<file path="src/rtl/hazard_stall_controller.sv">
// Pipeline sequencing controller: PC / IF/ID / ID/EX enables, flushes and bubbles.
// Handles load-use stalls, redirects and data-memory wait states; counts stall cycles.
module hazard_stall_controller #(
  parameter int RegAddrBits = 5,
  parameter int LoadStall   = 1,
  parameter int StatBits    = 16
) (
  input  logic                   clk,
  input  logic                   reset,
  input  logic [RegAddrBits-1:0] IF_ID_Rs,
  input  logic [RegAddrBits-1:0] IF_ID_Rt,
  input  logic                   ID_Uses_Rt,
  input  logic                   ID_EX_MemRead,
  input  logic [RegAddrBits-1:0] ID_EX_Rt,
  input  logic                   Branch_Taken,
  input  logic                   Jump,
  input  logic                   Mem_Req,
  input  logic                   Mem_Ready,
  input  logic                   Stat_Clear,
  output logic                   PC_Write,
  output logic                   IF_ID_Write,
  output logic                   IF_ID_Flush,
  output logic                   ID_EX_Bubble,
  output logic                   Pipe_Hold,
  output logic [StatBits-1:0]    Stall_Cycles
);

  typedef enum logic [1:0] {
    RUN,
    LOAD_STALL,
    MEM_WAIT
  } state_t;

  localparam logic [2:0] LsInit = 3'(LoadStall - 1);

  state_t        r_state;
  state_t        w_next;
  logic [2:0]    r_cnt;
  logic [2:0]    w_cnt_next;
  logic [StatBits-1:0] r_stat;

  logic w_lu;
  logic w_mw;
  logic w_rd;

  assign w_lu = ID_EX_MemRead && (ID_EX_Rt != '0) &&
                ((ID_EX_Rt == IF_ID_Rs) ||
                 (ID_Uses_Rt && (ID_EX_Rt == IF_ID_Rt)));
  assign w_mw = Mem_Req && !Mem_Ready;
  assign w_rd = Branch_Taken || Jump;

  always_comb begin
    PC_Write     = 1'b1;
    IF_ID_Write  = 1'b1;
    IF_ID_Flush  = 1'b0;
    ID_EX_Bubble = 1'b0;
    Pipe_Hold    = 1'b0;
    w_next       = r_state;
    w_cnt_next   = r_cnt;
    if (reset) begin
      PC_Write     = 1'b0;
      IF_ID_Write  = 1'b0;
      IF_ID_Flush  = 1'b1;
      ID_EX_Bubble = 1'b1;
      w_next       = RUN;
      w_cnt_next   = '0;
    end else begin
      unique case (r_state)
        RUN: begin
          if (w_mw) begin
            PC_Write    = 1'b0;
            IF_ID_Write = 1'b0;
            Pipe_Hold   = 1'b1;
            w_next      = MEM_WAIT;
          end else if (w_lu) begin
            PC_Write     = 1'b0;
            IF_ID_Write  = 1'b0;
            ID_EX_Bubble = 1'b1;
            if (LoadStall > 1) begin
              w_next     = LOAD_STALL;
              w_cnt_next = LsInit;
            end
          end else if (w_rd) begin
            IF_ID_Flush = 1'b1;
          end
        end
        LOAD_STALL: begin
          PC_Write    = 1'b0;
          IF_ID_Write = 1'b0;
          if (w_mw) begin
            Pipe_Hold = 1'b1;
            w_next    = MEM_WAIT;
          end else begin
            ID_EX_Bubble = 1'b1;
            w_cnt_next   = r_cnt - 3'd1;
            if (r_cnt == 3'd1) w_next = RUN;
          end
        end
        MEM_WAIT: begin
          if (!Mem_Ready) begin
            PC_Write    = 1'b0;
            IF_ID_Write = 1'b0;
            Pipe_Hold   = 1'b1;
          end else begin
            // Release cycle behaves as RUN; an interrupted load stall resumes after it
            if (w_lu) begin
              PC_Write     = 1'b0;
              IF_ID_Write  = 1'b0;
              ID_EX_Bubble = 1'b1;
            end else if (w_rd) begin
              IF_ID_Flush = 1'b1;
            end
            w_next = (r_cnt != '0) ? LOAD_STALL : RUN;
          end
        end
        default: begin
          w_next     = RUN;
          w_cnt_next = '0;
        end
      endcase
    end
  end

  always_ff @(posedge clk) begin
    if (reset) begin
      r_state <= RUN;
      r_cnt   <= '0;
    end else begin
      r_state <= w_next;
      r_cnt   <= w_cnt_next;
    end
  end

  always_ff @(posedge clk) begin
    if (reset || Stat_Clear) begin
      r_stat <= '0;
    end else if (!PC_Write && (r_stat != '1)) begin
      r_stat <= r_stat + 1'b1;
    end
  end

  assign Stall_Cycles = r_stat;

endmodule

</file>
<file path="config.mk">
export PLATFORM = asap7
export DESIGN_NAME = hazard_stall_controller
export DESIGN_NICKNAME = d
export VERILOG_FILES = /design/src/rtl/hazard_stall_controller.sv
export SDC_FILE = /design/constraint.sdc
export NUM_CORES = 1
export LEC_CHECK = 0
export BUFFER_PORTS_ARGS = -buffer_cell BUFx2_ASAP7_75t_R
export CAP_MARGIN = 5
export CORE_UTILIZATION = 48
export CORNER = BC
export CTS_CLUSTER_DIAMETER = 15
export DETAILED_ROUTE_END_ITERATION = 10
export PLACE_DENSITY = 0.88
export SLEW_MARGIN = 25
export SYNTH_ARGS = -nofsm -noshare
export SYNTH_HDL_FRONTEND = slang
export SYNTH_SLANG_ARGS = --single-unit
</file>
<file path="constraint.sdc">
# times in ps, capacitances in fF
create_clock -name clk -period 230 [get_ports clk]
set_input_delay 34.5 -clock clk [delete_from_list [all_inputs] [get_ports clk]]
set_output_delay 34.5 -clock clk [all_outputs]
set_load 0.5 [all_outputs]
</file>
* Yosys cells after proc, flatten, opt, wreduce, memory -nomap -nowiden
Index checks and enable logic that the tools add are counted.
** Storage, ports and cells
- Bits in registers :: 21
- Output and inout bits :: 21
- Logic and storage cells :: 62
** Operators by class
- Reductions and logical operators :: 17
- Add/subtract/negate cells :: 2
- Mux-type cells :: 29
- Eq/ne operators :: 10
- Bitwise logic cells :: 1
** Operator list (count)
- $mux W1 :: 18
- $add A16 B1 Y16 const B :: 1
- $ne A16 B16 Y1 const B :: 1
- $eq A5 B5 Y1 :: 2
- $mux W2 :: 4
- $ne A2 B2 Y1 const B :: 3
- $pmux W1 S3 :: 2
- $pmux W2 S3 :: 1
- $pmux W3 S2 :: 1
- $logic_and A1 B1 Y1 :: 5
- $reduce_bool A5 Y1 :: 1
- $pmux W1 S2 :: 2
- $reduce_or A2 Y1 :: 2
- $eq A3 B1 Y1 const B :: 1
- $logic_or A1 B1 Y1 :: 3
- $mux W3 :: 1
- $ne A3 B3 Y1 const B :: 1
- $reduce_and A3 Y1 :: 1
- $reduce_bool A3 Y1 :: 1
- $sub A3 B1 Y3 const B :: 1
- $eq A2 B1 Y1 const B :: 1
- $eq A2 B2 Y1 const B :: 1
- $logic_not A1 Y1 :: 2
- $logic_not A2 Y1 :: 1
- other kinds (2) :: 2

* Logic depth before layout (Yosys ltp)
Gate-level depths: netlist (run 1).
- Depth in word-level cells :: 10
- Depth in mapped cells :: 9
- Mapped depth without buffers :: 7

* Worst setup path before layout (run 1)
OpenSTA, ideal clock, no wires.
- Path kind :: register -> register
- Start :: register r_stat[3] (netlist: Stall_Cycles[3])
- End :: register r_stat[5] (netlist: Stall_Cycles[5])
- Period minus slack after synthesis :: 252.7 ps
- Stages on the path, launching flop included :: 10
- Setup slack :: -22.7 ps
- Data arrival time :: 242.6 ps
- Data required time :: 219.9 ps
- Path buffers :: 2
- Cells stage by stage :: DFFHQNx1 > OR5x2 > OR4x2 > BUFx6f > OA22x2 > AOI21x1 > AND2x4 > BUFx12f > OAI21x1 > OA211x2
** On the way
- Longest elaborated chain between the ends :: 2
** RTL lines
- from (decl) :: RTL line 40 : logic [StatBits-1:0] r_stat;
- from (signal assigned) :: RTL line 138 : r_stat <= r_stat + 1'b1;
- branches (longest 2 deep; another with $add A16 B1 Y16)
Parallel ways; which one is timed is not known.
A chain may end at the register's enable or synchronous reset.

* Worst setup path after layout (run 1)
- Start :: register r_stat[3] (netlist: Stall_Cycles[3])
- End :: register r_stat[3] (netlist: Stall_Cycles[3])
Same word-level chain as after synthesis.

==> summary.txt, run 1 <==
Status
  • Status: finished with violations
  • Failing checks: setup timing

Critical path
  • Worst reg-to-reg path cell count: 8
  • R2r setup slk: -2 ps
  • Crit Path Class: flip-flop to flip-flop
  • Worst setup EP type: flip-flop
  • Critical path required time: 267 ps
  • Startpoint types: flip-flop
  • Crit path DAT: 269 ps
  • Crit path buffers/inverters: 1
  • Crit path cell chain: OR5x2 -> OR4x2 -> OA22x2 -> AOI21x1 -> AND2x4 -> BUFx6f -> OAI21x1 -> OA211x2
  • CP max FO: 8
  • Worst path slowest cell: OR5x2
  • Levels on crit path: 8
  • Max incr delay on CP: roughly 43 ps
  • Cell family with most CP delay: simple AND/OR/NAND/NOR gates

Placed design
  • Post-DP HPWL: 322.8 µm
  • Routability Congestion: 0.5198
  • Port bufs: 44

STA
  • Max frequency: roughly 4300 MHz
  • Final cycle utilization of the critical path: 100.9%
  • Setup WS post-layout: -2.099 ps
  • Setup Skew: approximately 2.8 ps
  • Fin crit period: approximately 230 ps
  • Setup TNS Final: -7.842 ps
  • Hold WS: roughly 13 ps
  • Final hold viol count: 0
  • Worst-Margin Slew: 61.26 ps
  • Final setup fails: 5
  • Slew Viols, Final: 0
  • Relative slew slack: approximately four fifths
  • RSZ-0062 raised after global routing: yes

Logic synthesis
  • Dominant cells by area after synthesis: DFFHQNx1 30%, XNOR2x2 8.8%, OA211x2 6.4%
  • Seq cells post-synth: 21
  • Warnings, synthesis: 1
  • Syn Inst Count: between 150 and 200
  • Post-synthesis cell area: slightly above 20 µm²
  • Share of the synthesized area in the top cell type: a little under a third
  • Sequential-to-total area share from yosys stat: approximately 30%
  • Async S/R FF share, synth: 0%
  • Mean Syn Cell Area: between 0.1 and 0.15 µm²
  • Dominant synthesized flop cell: DFFHQNx1
  • Syn Nets: between 150 and 200
  • Netlist cell types: 32
  • Synth area leader: DFFHQNx1

Finish
  • FILL cells: 208
  • Proportion of layout cells with a drive suffix above 1: between 50% and 60%
  • Layout area overhead: 32.41%
  • Antenna diode count: 0
  • Nets: 251

Clocking
  • Worst-path clk slew: approximately 26 ps
  • Clk buf depth: 2
  • CTS sink cnt: 21
  • CTS root buffer: BUFx2
  • Clock Latency Late Sink: between 30 and 40 ps
  • H-tree Lvls: 1
  • CTS Buf Count: 3
  • CTS tree: built

Route
  • DR vias: between 1500 and 2000
  • Pre-antenna DRT Iters: 3
  • WL/cell: between 1 and 1.5 µm
  • Total Wirelength: around 400 µm
  • Vias per cell: 6.151
  • 1st-iter DRT viols: 19
  • DRC errors left: 0
  • DRT antenna net count: 0

Floorplan
  • Core Area: roughly 40 µm²
  • Overall die area: a little over 70 µm²
  • Die Height: 8.479 µm
  • Rows: 23
  • I/O pins: between 40 and 50
  • Starting Density: 50.49%
  • Die width: 8.479 µm

Global routing
  • Total gr overflow: 0
  • First-pass GRT wire length: around 660 µm
  • All-Layer GR Usage: 7.096%
  • Largest net degree at the start of global routing: 15
  • Number of global-route vias before repair: ~1600

Pwr
  • Power per standard cell area: slightly below 10000 nW/µm²
  • Maximum VDD drop: approximately 0.0036 V
  • Leak: about 20 nW

Min path
  • Hold WC Path Type: primary input to flip-flop
  • Hold path depth: 2

Flow run
  • Max cap viols: 0
[registers in the layout, indices dropped and copies added, names as in the netlist]
name / cells
Stall_Cycles: 16
r_cnt: 3
r_state: 2
[Yosys cell counts (all sizes together) (2+ instances only)]
cell type  count
OR4            5
AO21           9
AO31           2
BUF            6
NOR2           6
NAND2          7
OAI21          8
OR5            4
AND2           4
XNOR2         11
OA21           6
OA211         11
OR2            8
AND3           6
INV           24
DFFHQN        21
OR3            6
AND4           3
AOI21          6
[power breakdown]
part	switching, mW	total [mW]	internal (mW)
Combinational	0.0259	0.0612	0.0352
Sequential	0.000761	0.139	0.138
Clock	0.0420	0.0654	0.0233
Total	0.0687	0.265	0.196
[repair_timing]
item,4_1_cts,5_1_grt
setup endpoints to repair,9,14
hold buffers,0,0
pin swaps,1,10
resized for setup,2,3
setup buffers,6,6
gates cloned,0,0
[worst paths after layout]
path	startpoint	to
worst min register to register	Stall_Cycles[15]	Stall_Cycles[15]
worst min-delay path	reset	r_state[0]
worst max register to register	Stall_Cycles[3]	Stall_Cycles[3]
worst max-delay path	Stall_Cycles[3]	Stall_Cycles[3]
[routing by layer]
metal  GRT usage, %  share of wire, %  vias up  wire length (µm)
M1                -                 -      688                 -
M2            14.42                36      867               144
M3            13.67                46      103               184
M4            4.705                14       15                57
M5            2.000               3.8        0                15
M6                0                 0        0                 0
M7                0                 0        -                 0
[stage by stage]
stage / utilization (%) / cells / worst slack, ps / power (mW) / cell area [µm²]
finish: 66.86 / 272 / -2.099 / 0.2652 / 26.68
global route: 66.86 / 272 / -7.081 / 0.2710 / 26.68
CTS: 65.44 / 267 / -3.769 / 0.2639 / 26.11
detailed placement: 63.03 / 257 / -16.19 / 0.1997 / 25.15
global placement: 63.03 / 257 / -11.55 / 0.1991 / 25.15
floorplan: - / 159 / -18.71 / 0.1849 / 20.15
[logic make-up (layout without fill, tap and decap cells)]
group / after synthesis / count (layout) / synth area share [%]
compound gates: 46 / 46 / 26.70
flops: 21 / 21 / 30.39
buf+inv: 30 / 97 / 9.045
simple gates: 51 / 51 / 25.11
xor+xnor: 11 / 11 / 8.755
[cells in the final DEF, fill, tap and decap left out, types with 3 or more instances in the layout]
cell type	netlist	final
XNOR2x2	11	11
OR5x1	3	3
AOI21x1	6	6
BUFx3	0	23
OAI21x1	8	8
AND2x2	3	3
OA211x2	11	11
DFFHQNx1	21	19
AND4x1	3	3
OA21x2	6	6
NOR2x1	6	6
AND3x1	6	6
AO21x1	9	9
OR2x2	6	6
INVx1	24	23
BUFx2	3	48
OR3x1	4	4
OR4x2	3	3
NAND2x1	7	5
[layout make-up]
cell class	instances	area, µm²	share of cell area (%)
multi-input cells	108	12.32	46.17
flip-flops and latches	21	6.153	23.06
repair buffers	69	5.511	20.66
well taps	46	1.341	5.027
inverters	24	1.064	3.989
clock buffers	4	0.2916	1.093
Note: power is estimated with default switching activity, not from simulation.
==> inputs of run 2 (changes only) <==
CORE_UTILIZATION = 49   (was 48)
CTS_BUF_LIST = BUFx2_ASAP7_75t_R BUFx4_ASAP7_75t_R BUFx8_ASAP7_75t_R   (was not set)
PLACE_DENSITY = 0.89   (was 0.88)
==> run 2 against run 1 <==
  * The flow still finishes with violations (setup timing)
  * Largest cell class unchanged
  * Register-to-register slack hardly changed
  * Clock skew is 1.1 ps higher
  * Sequential cell count stayed put
==> summary.txt, run 2 (synthesis gave the netlist of run 1 again) <==
Status
  • Status: finished with violations
  • Failing checks: setup timing

Route
  • WL M2: 146 µm (+1.4%)
  • DRC errors left: 0 (unchanged)
  • DR vias: 1638 (-2.1%)
  • WL/cell: 1.452 µm (-1.3%)
  • DRT antenna net count: 0 (unchanged)
  • M4 Wirelength: 51 µm (-11%)
  • Wire length on M3: 183 µm (-0.54%)
  • Total Wirelength: 392 µm (-2.0%)
  • Pre-antenna DRT Iters: 2 (-1)
  • 1st-iter DRT viols: 28 (+9)
  • Vias per cell: 6.067 (-1.4%)

Placed design
  • Routability Congestion: 0.5144 (-1.0%)
  • Placed cell area: 25.06 µm² (-0.35%)
  • Post-DP HPWL: 316.3 µm (-2.0%)
  • Placed cell count: 256 (-0.39%)
  • Port bufs: 44 (unchanged)

Pwr
  • Power per standard cell area: 9977 nW/µm² (+0.37%)
  • Leak: 19.08 nW (-2.0%)
  • Sw Share: 26.98% (+1.1 points)
  • Gate power share: 23.3% (+0.2 points)
  • Maximum VDD drop: 0.003617 V (+0.17%)
  • Clock power frac: 24.2% (-0.4 points)
  • Switch Pwr: 71.27 µW (+3.7%)
  • Reg power frac: 52.5% (+0.2 points)
  • Pint: 192.9 µW (-1.8%)

STA
  • Fin crit period: 231.1 ps (-0.9969 ps)
  • RSZ-0062 raised after global routing: yes
  • Max frequency: 4327 MHz (+0.43%)
  • Final hold viol count: 0 (unchanged)
  • Relative slew slack: 81.86% (+1.0 points)
  • Hold WS: 11.68 ps (-1.589 ps)
  • Final cycle utilization of the critical path: 100.5% (-0.43 points)
  • Final setup fails: 4 (-1)
  • Setup WS post-layout: -1.102 ps (+0.9969 ps)
  • Worst-Margin Slew: 58.04 ps (-3.215 ps)
  • Setup Skew: 3.924 ps (+1.076 ps)
  • Slew Viols, Final: 0 (unchanged)

Critical path
  • Worst reg-to-reg path cell count: 8 (unchanged)
  • R2r setup slk: -1 ps (about the same)
  • Worst reg2reg path startpoint: Stall_Cycles[4]
  • Reg2Reg Capture Point: Stall_Cycles[7]
  • Crit Path Class: flip-flop to flip-flop
  • Startpoint types: flip-flop
  • Critical path required time: 266 ps (about the same)
  • Crit path DAT: 267 ps (-2 ps)
  • Crit path from: Stall_Cycles[4]
  • CP max FO: 5 (-3)
  • Worst setup EP type: flip-flop

Finish
  • Final Non-Filler Cells: 270 (-0.74%)
  • Nets: 249 (-0.80%)
  • Most common cell after layout, fill and taps aside: BUFx2
  • Proportion of layout cells with a drive suffix above 1: 55.36% (-0.84 points)
  • Layout area overhead: 31.40%
  • Max reg flops: 16 (unchanged)
  • Antenna diode count: 0 (unchanged)
  • Design area: 26.48 µm² (-0.76%)
  • Most frequent cells in the layout: 47 x BUFx2, 24 x INVx1, 20 x BUFx3

Flow run
  • Max cap viols: 0 (unchanged)

Global routing
  • All-Layer GR Usage: 7.123% (+0.027 points)
  • Largest net degree at the start of global routing: 15 (unchanged)
  • First-pass GRT wire length: 657 µm (+0.15%)
  • Number of global-route vias before repair: 1574 (-0.19%)
  • Total gr overflow: 0 (unchanged)

Floorplan
  • Die Height: 8.412 µm (-0.79%)
  • Overall die area: 70.76 µm² (-1.6%)
  • Rows: 23 (unchanged)
  • I/O pins: 45 (unchanged)
  • Die width: 8.412 µm (-0.79%)
  • Core Area: 39.57 µm² (-0.84%)
  • Starting Density: 50.92% (+0.43 points)

Clocking
  • Hold-fix buffer count after cts: 0 (unchanged)
  • CTS tree: built
  • Clk buf depth: 2 (unchanged)
  • Clock Latency Late Sink: 36 ps (about the same)
  • CTS Buf Count: 3 (unchanged)
  • CTS sink cnt: 21 (unchanged)
  • H-tree Lvls: 1 (unchanged)
  • Worst-path clk slew: 29 ps (+3 ps)
  • CTS root buffer: BUFx2

Min path
  • WHS Endpoint: r_state[0]
  • Hold path depth: 2 (unchanged)
  • HP Start: reset
  • Hold WC Path Type: primary input to flip-flop
run 2: cell types whose count changed in the layout (fill, tap and decap cells not counted):
cell,change
BUFx3,-3
INVx1,+1
AND2x2,+1
BUFx2,-1
run 2: metrics by stage:
stage	total power [mW]	util, %	worst slack, ps	setup TNS, ps
CTS	0.2616	65.73	-2.892	-4.147
detailed placement	0.1997	63.34	-13.84	-94.55
finish	0.2642	66.91	-1.102	-3.019
floorplan	0.1849	-	-18.71	-171.3
global placement	0.1991	63.34	-11.71	-58.10
global route	0.2707	66.91	-5.498	-39.80
run 2: how the worst max path moves through the flow:
| stage | cells past startpoint | endpoint |
|---|---|---|
| floorplan | 9 | Stall_Cycles[5] |
| global placement | 7 | Stall_Cycles[10] |
| detailed placement | 7 | Stall_Cycles[10] |
| CTS | 7 | Stall_Cycles[13] |
| finish | 8 | Stall_Cycles[7] |
| global route | 8 | Stall_Cycles[6] |
run 2: layout make-up:
cell class	instances	area, µm²
fill	201	13.09
multi-input combinational	109	12.41
sequential	21	6.153
timing repair buffer	66	5.249
tap	46	1.341
inverter	24	1.050
clock buffer	3	0.2187
clock inverter	1	0.05832
run 2: worst max-delay path, cell delays in order, from the launching register on:
cell and delay, ps:
DFFHQNx1 42, OR5x2 45, OR4x2 38, OA211x2 27, NAND2x2 13, AND2x4 20, BUFx3 14, OAI21x1 6
OA211x2 27
run 2: timing repair:
action,CTS,global route
setup buffers,7,3
resized for setup,2,2
cloned,0,1
pin swaps,3,5
setup endpoints to repair,8,11
run 2: power groups by stage:
stage / Sequential, mW / Combinational, mW / Clock, mW
3_3_place_gp: 0.145 / 0.0546 / 0
4_1_cts: 0.139 / 0.0592 / 0.0637
3_5_place_dp: 0.145 / 0.0551 / 0
5_1_grt: 0.139 / 0.0640 / 0.0679
2_1_floorplan: 0.145 / 0.0404 / 0
6_report: 0.139 / 0.0616 / 0.0639
run 2: routing by layer:
metal,vias up,part of all wire (%),global-route usage [%]
M4,13,13,4.502
M7,-,0,0
M5,0,2.8,1.449
M3,85,47,13.66
M1,685,-,-
M2,855,37,15.22
M6,0,0,0
==> inputs of run 3 (changes only) <==
CORE_MARGIN = 2   (was not set)
==> run 3 against run 2 <==
  * Design area down 2.6%
  * First-iteration DRC count up 50%
  * Fmax up 2.4%
  * Sequential cell count unchanged
  * Largest cell class unchanged
  * Combinational power down 6.7%
  * Sequential share of layout area up 0.63 points
  * Hold slack better by 2.1 ps
  * Clock skew down 1.3 ps
  * Critical path depth down 1
  * The run now ends clean
  * Setup slack better by 5.4 ps
  * Cell count down 2.2%
==> summary.txt, run 3 (synthesis gave the netlist of run 1 again) <==
Critical path
  • CP max FO: 8 (+3)
  • Worst setup EP type: flip-flop
  • Crit path DAT: 252 ps (-16 ps)
  • Startpoint types: flip-flop
  • Crit Path Class: flip-flop to flip-flop
  • Critical path required time: 256 ps (-10 ps)

Route
  • 1st-iter DRT viols: 42 (+50%)
  • WL/cell: 1.648 µm (+13%)
  • DRT antenna net count: 0 (unchanged)
  • Total Wirelength: 435 µm (+11%)
  • DR vias: 1640 (+0.12%)
  • DRC errors left: 0 (unchanged)
  • Pre-antenna DRT Iters: 4 (+2)
  • Vias per cell: 6.212 (+2.4%)

Floorplan
  • Core Area: 39.23 µm² (-0.85%)
  • Die Height: 10.41 µm (+24%)
  • Overall die area: 108.4 µm² (+53%)
  • Rows: 23 (unchanged)
  • Starting Density: 51.36% (+0.43 points)
  • Die width: 10.41 µm (+24%)
  • I/O pins: 45 (unchanged)

STA
  • Relative slew slack: 80.63% (-1.2 points)
  • Final cycle utilization of the critical path: 98.13% (-2.3 points)
  • Setup TNS Final: 0 ps (+3.019 ps)
  • Fin crit period: 225.7 ps (-5.402 ps)
  • Final setup fails: 0 (-4)
  • RSZ-0062 raised after global routing: yes
  • Worst-Margin Slew: 62.00 ps (+3.952 ps)
  • Max frequency: 4431 MHz (+2.4%)
  • Setup Skew: 2.644 ps (-1.281 ps)
  • Final hold viol count: 0 (unchanged)
  • Slew Viols, Final: 0 (unchanged)
  • Setup WS post-layout: 4.300 ps (+5.402 ps)
  • Hold WS: 13.78 ps (+2.103 ps)

Pwr
  • Gate power share: 22.0% (-1.3 points)
  • Sw Share: 26.02% (-0.96 points)
  • Power per standard cell area: 10160 nW/µm² (+1.9%)
  • Switch Pwr: 68.18 µW (-4.3%)
  • Pint: 193.8 µW (+0.49%)
  • Reg power frac: 52.9% (+0.4 points)
  • Leak: 18.24 nW (-4.4%)
  • Maximum VDD drop: 0.003126 V (-14%)
  • Clock power frac: 25.1% (+0.9 points)

Finish
  • FF/Latch Area: 6.153 µm² (unchanged)
  • Max reg flops: 16 (unchanged)
  • Most common cell after layout, fill and taps aside: BUFx2
  • Most frequent cells in the layout: 48 x BUFx2, 23 x INVx1, 19 x DFFHQNx1
  • Proportion of layout cells with a drive suffix above 1: 53.67% (-1.7 points)
  • Multi-input gate area: 12.23 µm² (-1.4%)
  • Antenna diode count: 0 (unchanged)
  • Nets: 243 (-2.4%)
  • Layout area overhead: 27.93%
  • FILL cells: 215 (+7.0%)
  • Post-layout util: 65.70% (-1.2 points)

Global routing
  • Largest net degree at the start of global routing: 18 (+3)
  • Number of global-route vias before repair: 1556 (-1.1%)
  • First-pass GRT wire length: 707 µm (+7.6%)
  • All-Layer GR Usage: 4.747% (-2.4 points)
  • Total gr overflow: 0 (unchanged)

Flow run
  • Max cap viols: 0 (unchanged)

Clocking
  • CTS root buffer: BUFx2
  • H-tree Lvls: 1 (unchanged)
  • Hold-fix buffer count after cts: 0 (unchanged)
  • CTS tree: built
  • Clk buf depth: 2 (unchanged)
  • CTS Buf Count: 3 (unchanged)
  • Clock Latency Late Sink: 34 ps (about the same)
  • CTS sink cnt: 21 (unchanged)
  • Worst-path clk slew: 26 ps (-3 ps)

Placed design
  • Port bufs: 44 (unchanged)
  • Post-Place Worst Slack: -8.971 ps (+4.870 ps)
  • Routability Congestion: 0.5505 (+7.0%)
  • Post-DP HPWL: 364.8 µm (+15%)

Min path
  • Hold WC Path Type: primary input to flip-flop

Status
  • Status: complete, no violations
## run 3: power by group through the flow
stage          Sequential (mW)  Combinational, mW  Clock (mW)
6_report                 0.139             0.0575      0.0657
5_1_grt                  0.139             0.0598      0.0692
4_1_cts                  0.139             0.0574      0.0659
3_5_place_dp             0.145             0.0553           0
3_3_place_gp             0.145             0.0546           0
2_1_floorplan            0.145             0.0404           0
## run 3: layer usage
layer / part of all wire (%) / wire, µm / global-route usage (%)
M4: 14 / 62 / 3.815
M6: 0 / 0 / 0
M7: 0 / 0 / 0
M2: 38 / 165 / 9.459
M3: 45 / 195 / 8.913
M5: 2.5 / 11 / 1.094
## run 3: path summary, 6_finish.rpt
check / startpoint / end / slack [ps] / cells past startpoint
setup / recovery: Stall_Cycles[4] / Stall_Cycles[13] / 4 / 7
hold reg to reg: Stall_Cycles[15] / Stall_Cycles[15] / 41 / 1
hold / removal: reset / r_state[0] / 14 / 2
setup reg to reg: Stall_Cycles[4] / Stall_Cycles[13] / 4 / 7
## run 3: final cells by class
class	instances	area share [%]
multi-input cells	108	47.45
well taps	46	5.204
repair buffers	61	18.21
clock buffers	4	1.131
flip-flops and latches	21	23.87
inverters	24	4.129
## run 3: worst max-delay path, stage by stage (launching register included)
cell      delay (ps)
DFFHQNx1          41
OR5x2             42
OR4x2             34
OA211x2           24
NAND2x1           13
NAND2x1           22
AO221x1           30
AOI21x1            9
## run 3: stage by stage
stage                     instance area (µm²)  power (mW)  std cells
final                                   25.78      0.2620        264
after global placement                  24.89      0.1992        254
after global routing                    25.78      0.2679        264
after CTS                               25.75      0.2620        264
after floorplan                         20.15      0.1849        159
after detailed placement                24.89      0.1999        254
## run 3: timing repair
action,in CTS,in global routing
resized for setup,3,1
endpoints found under the setup margin,7,6
setup buffers,6,1
pin swaps,1,3
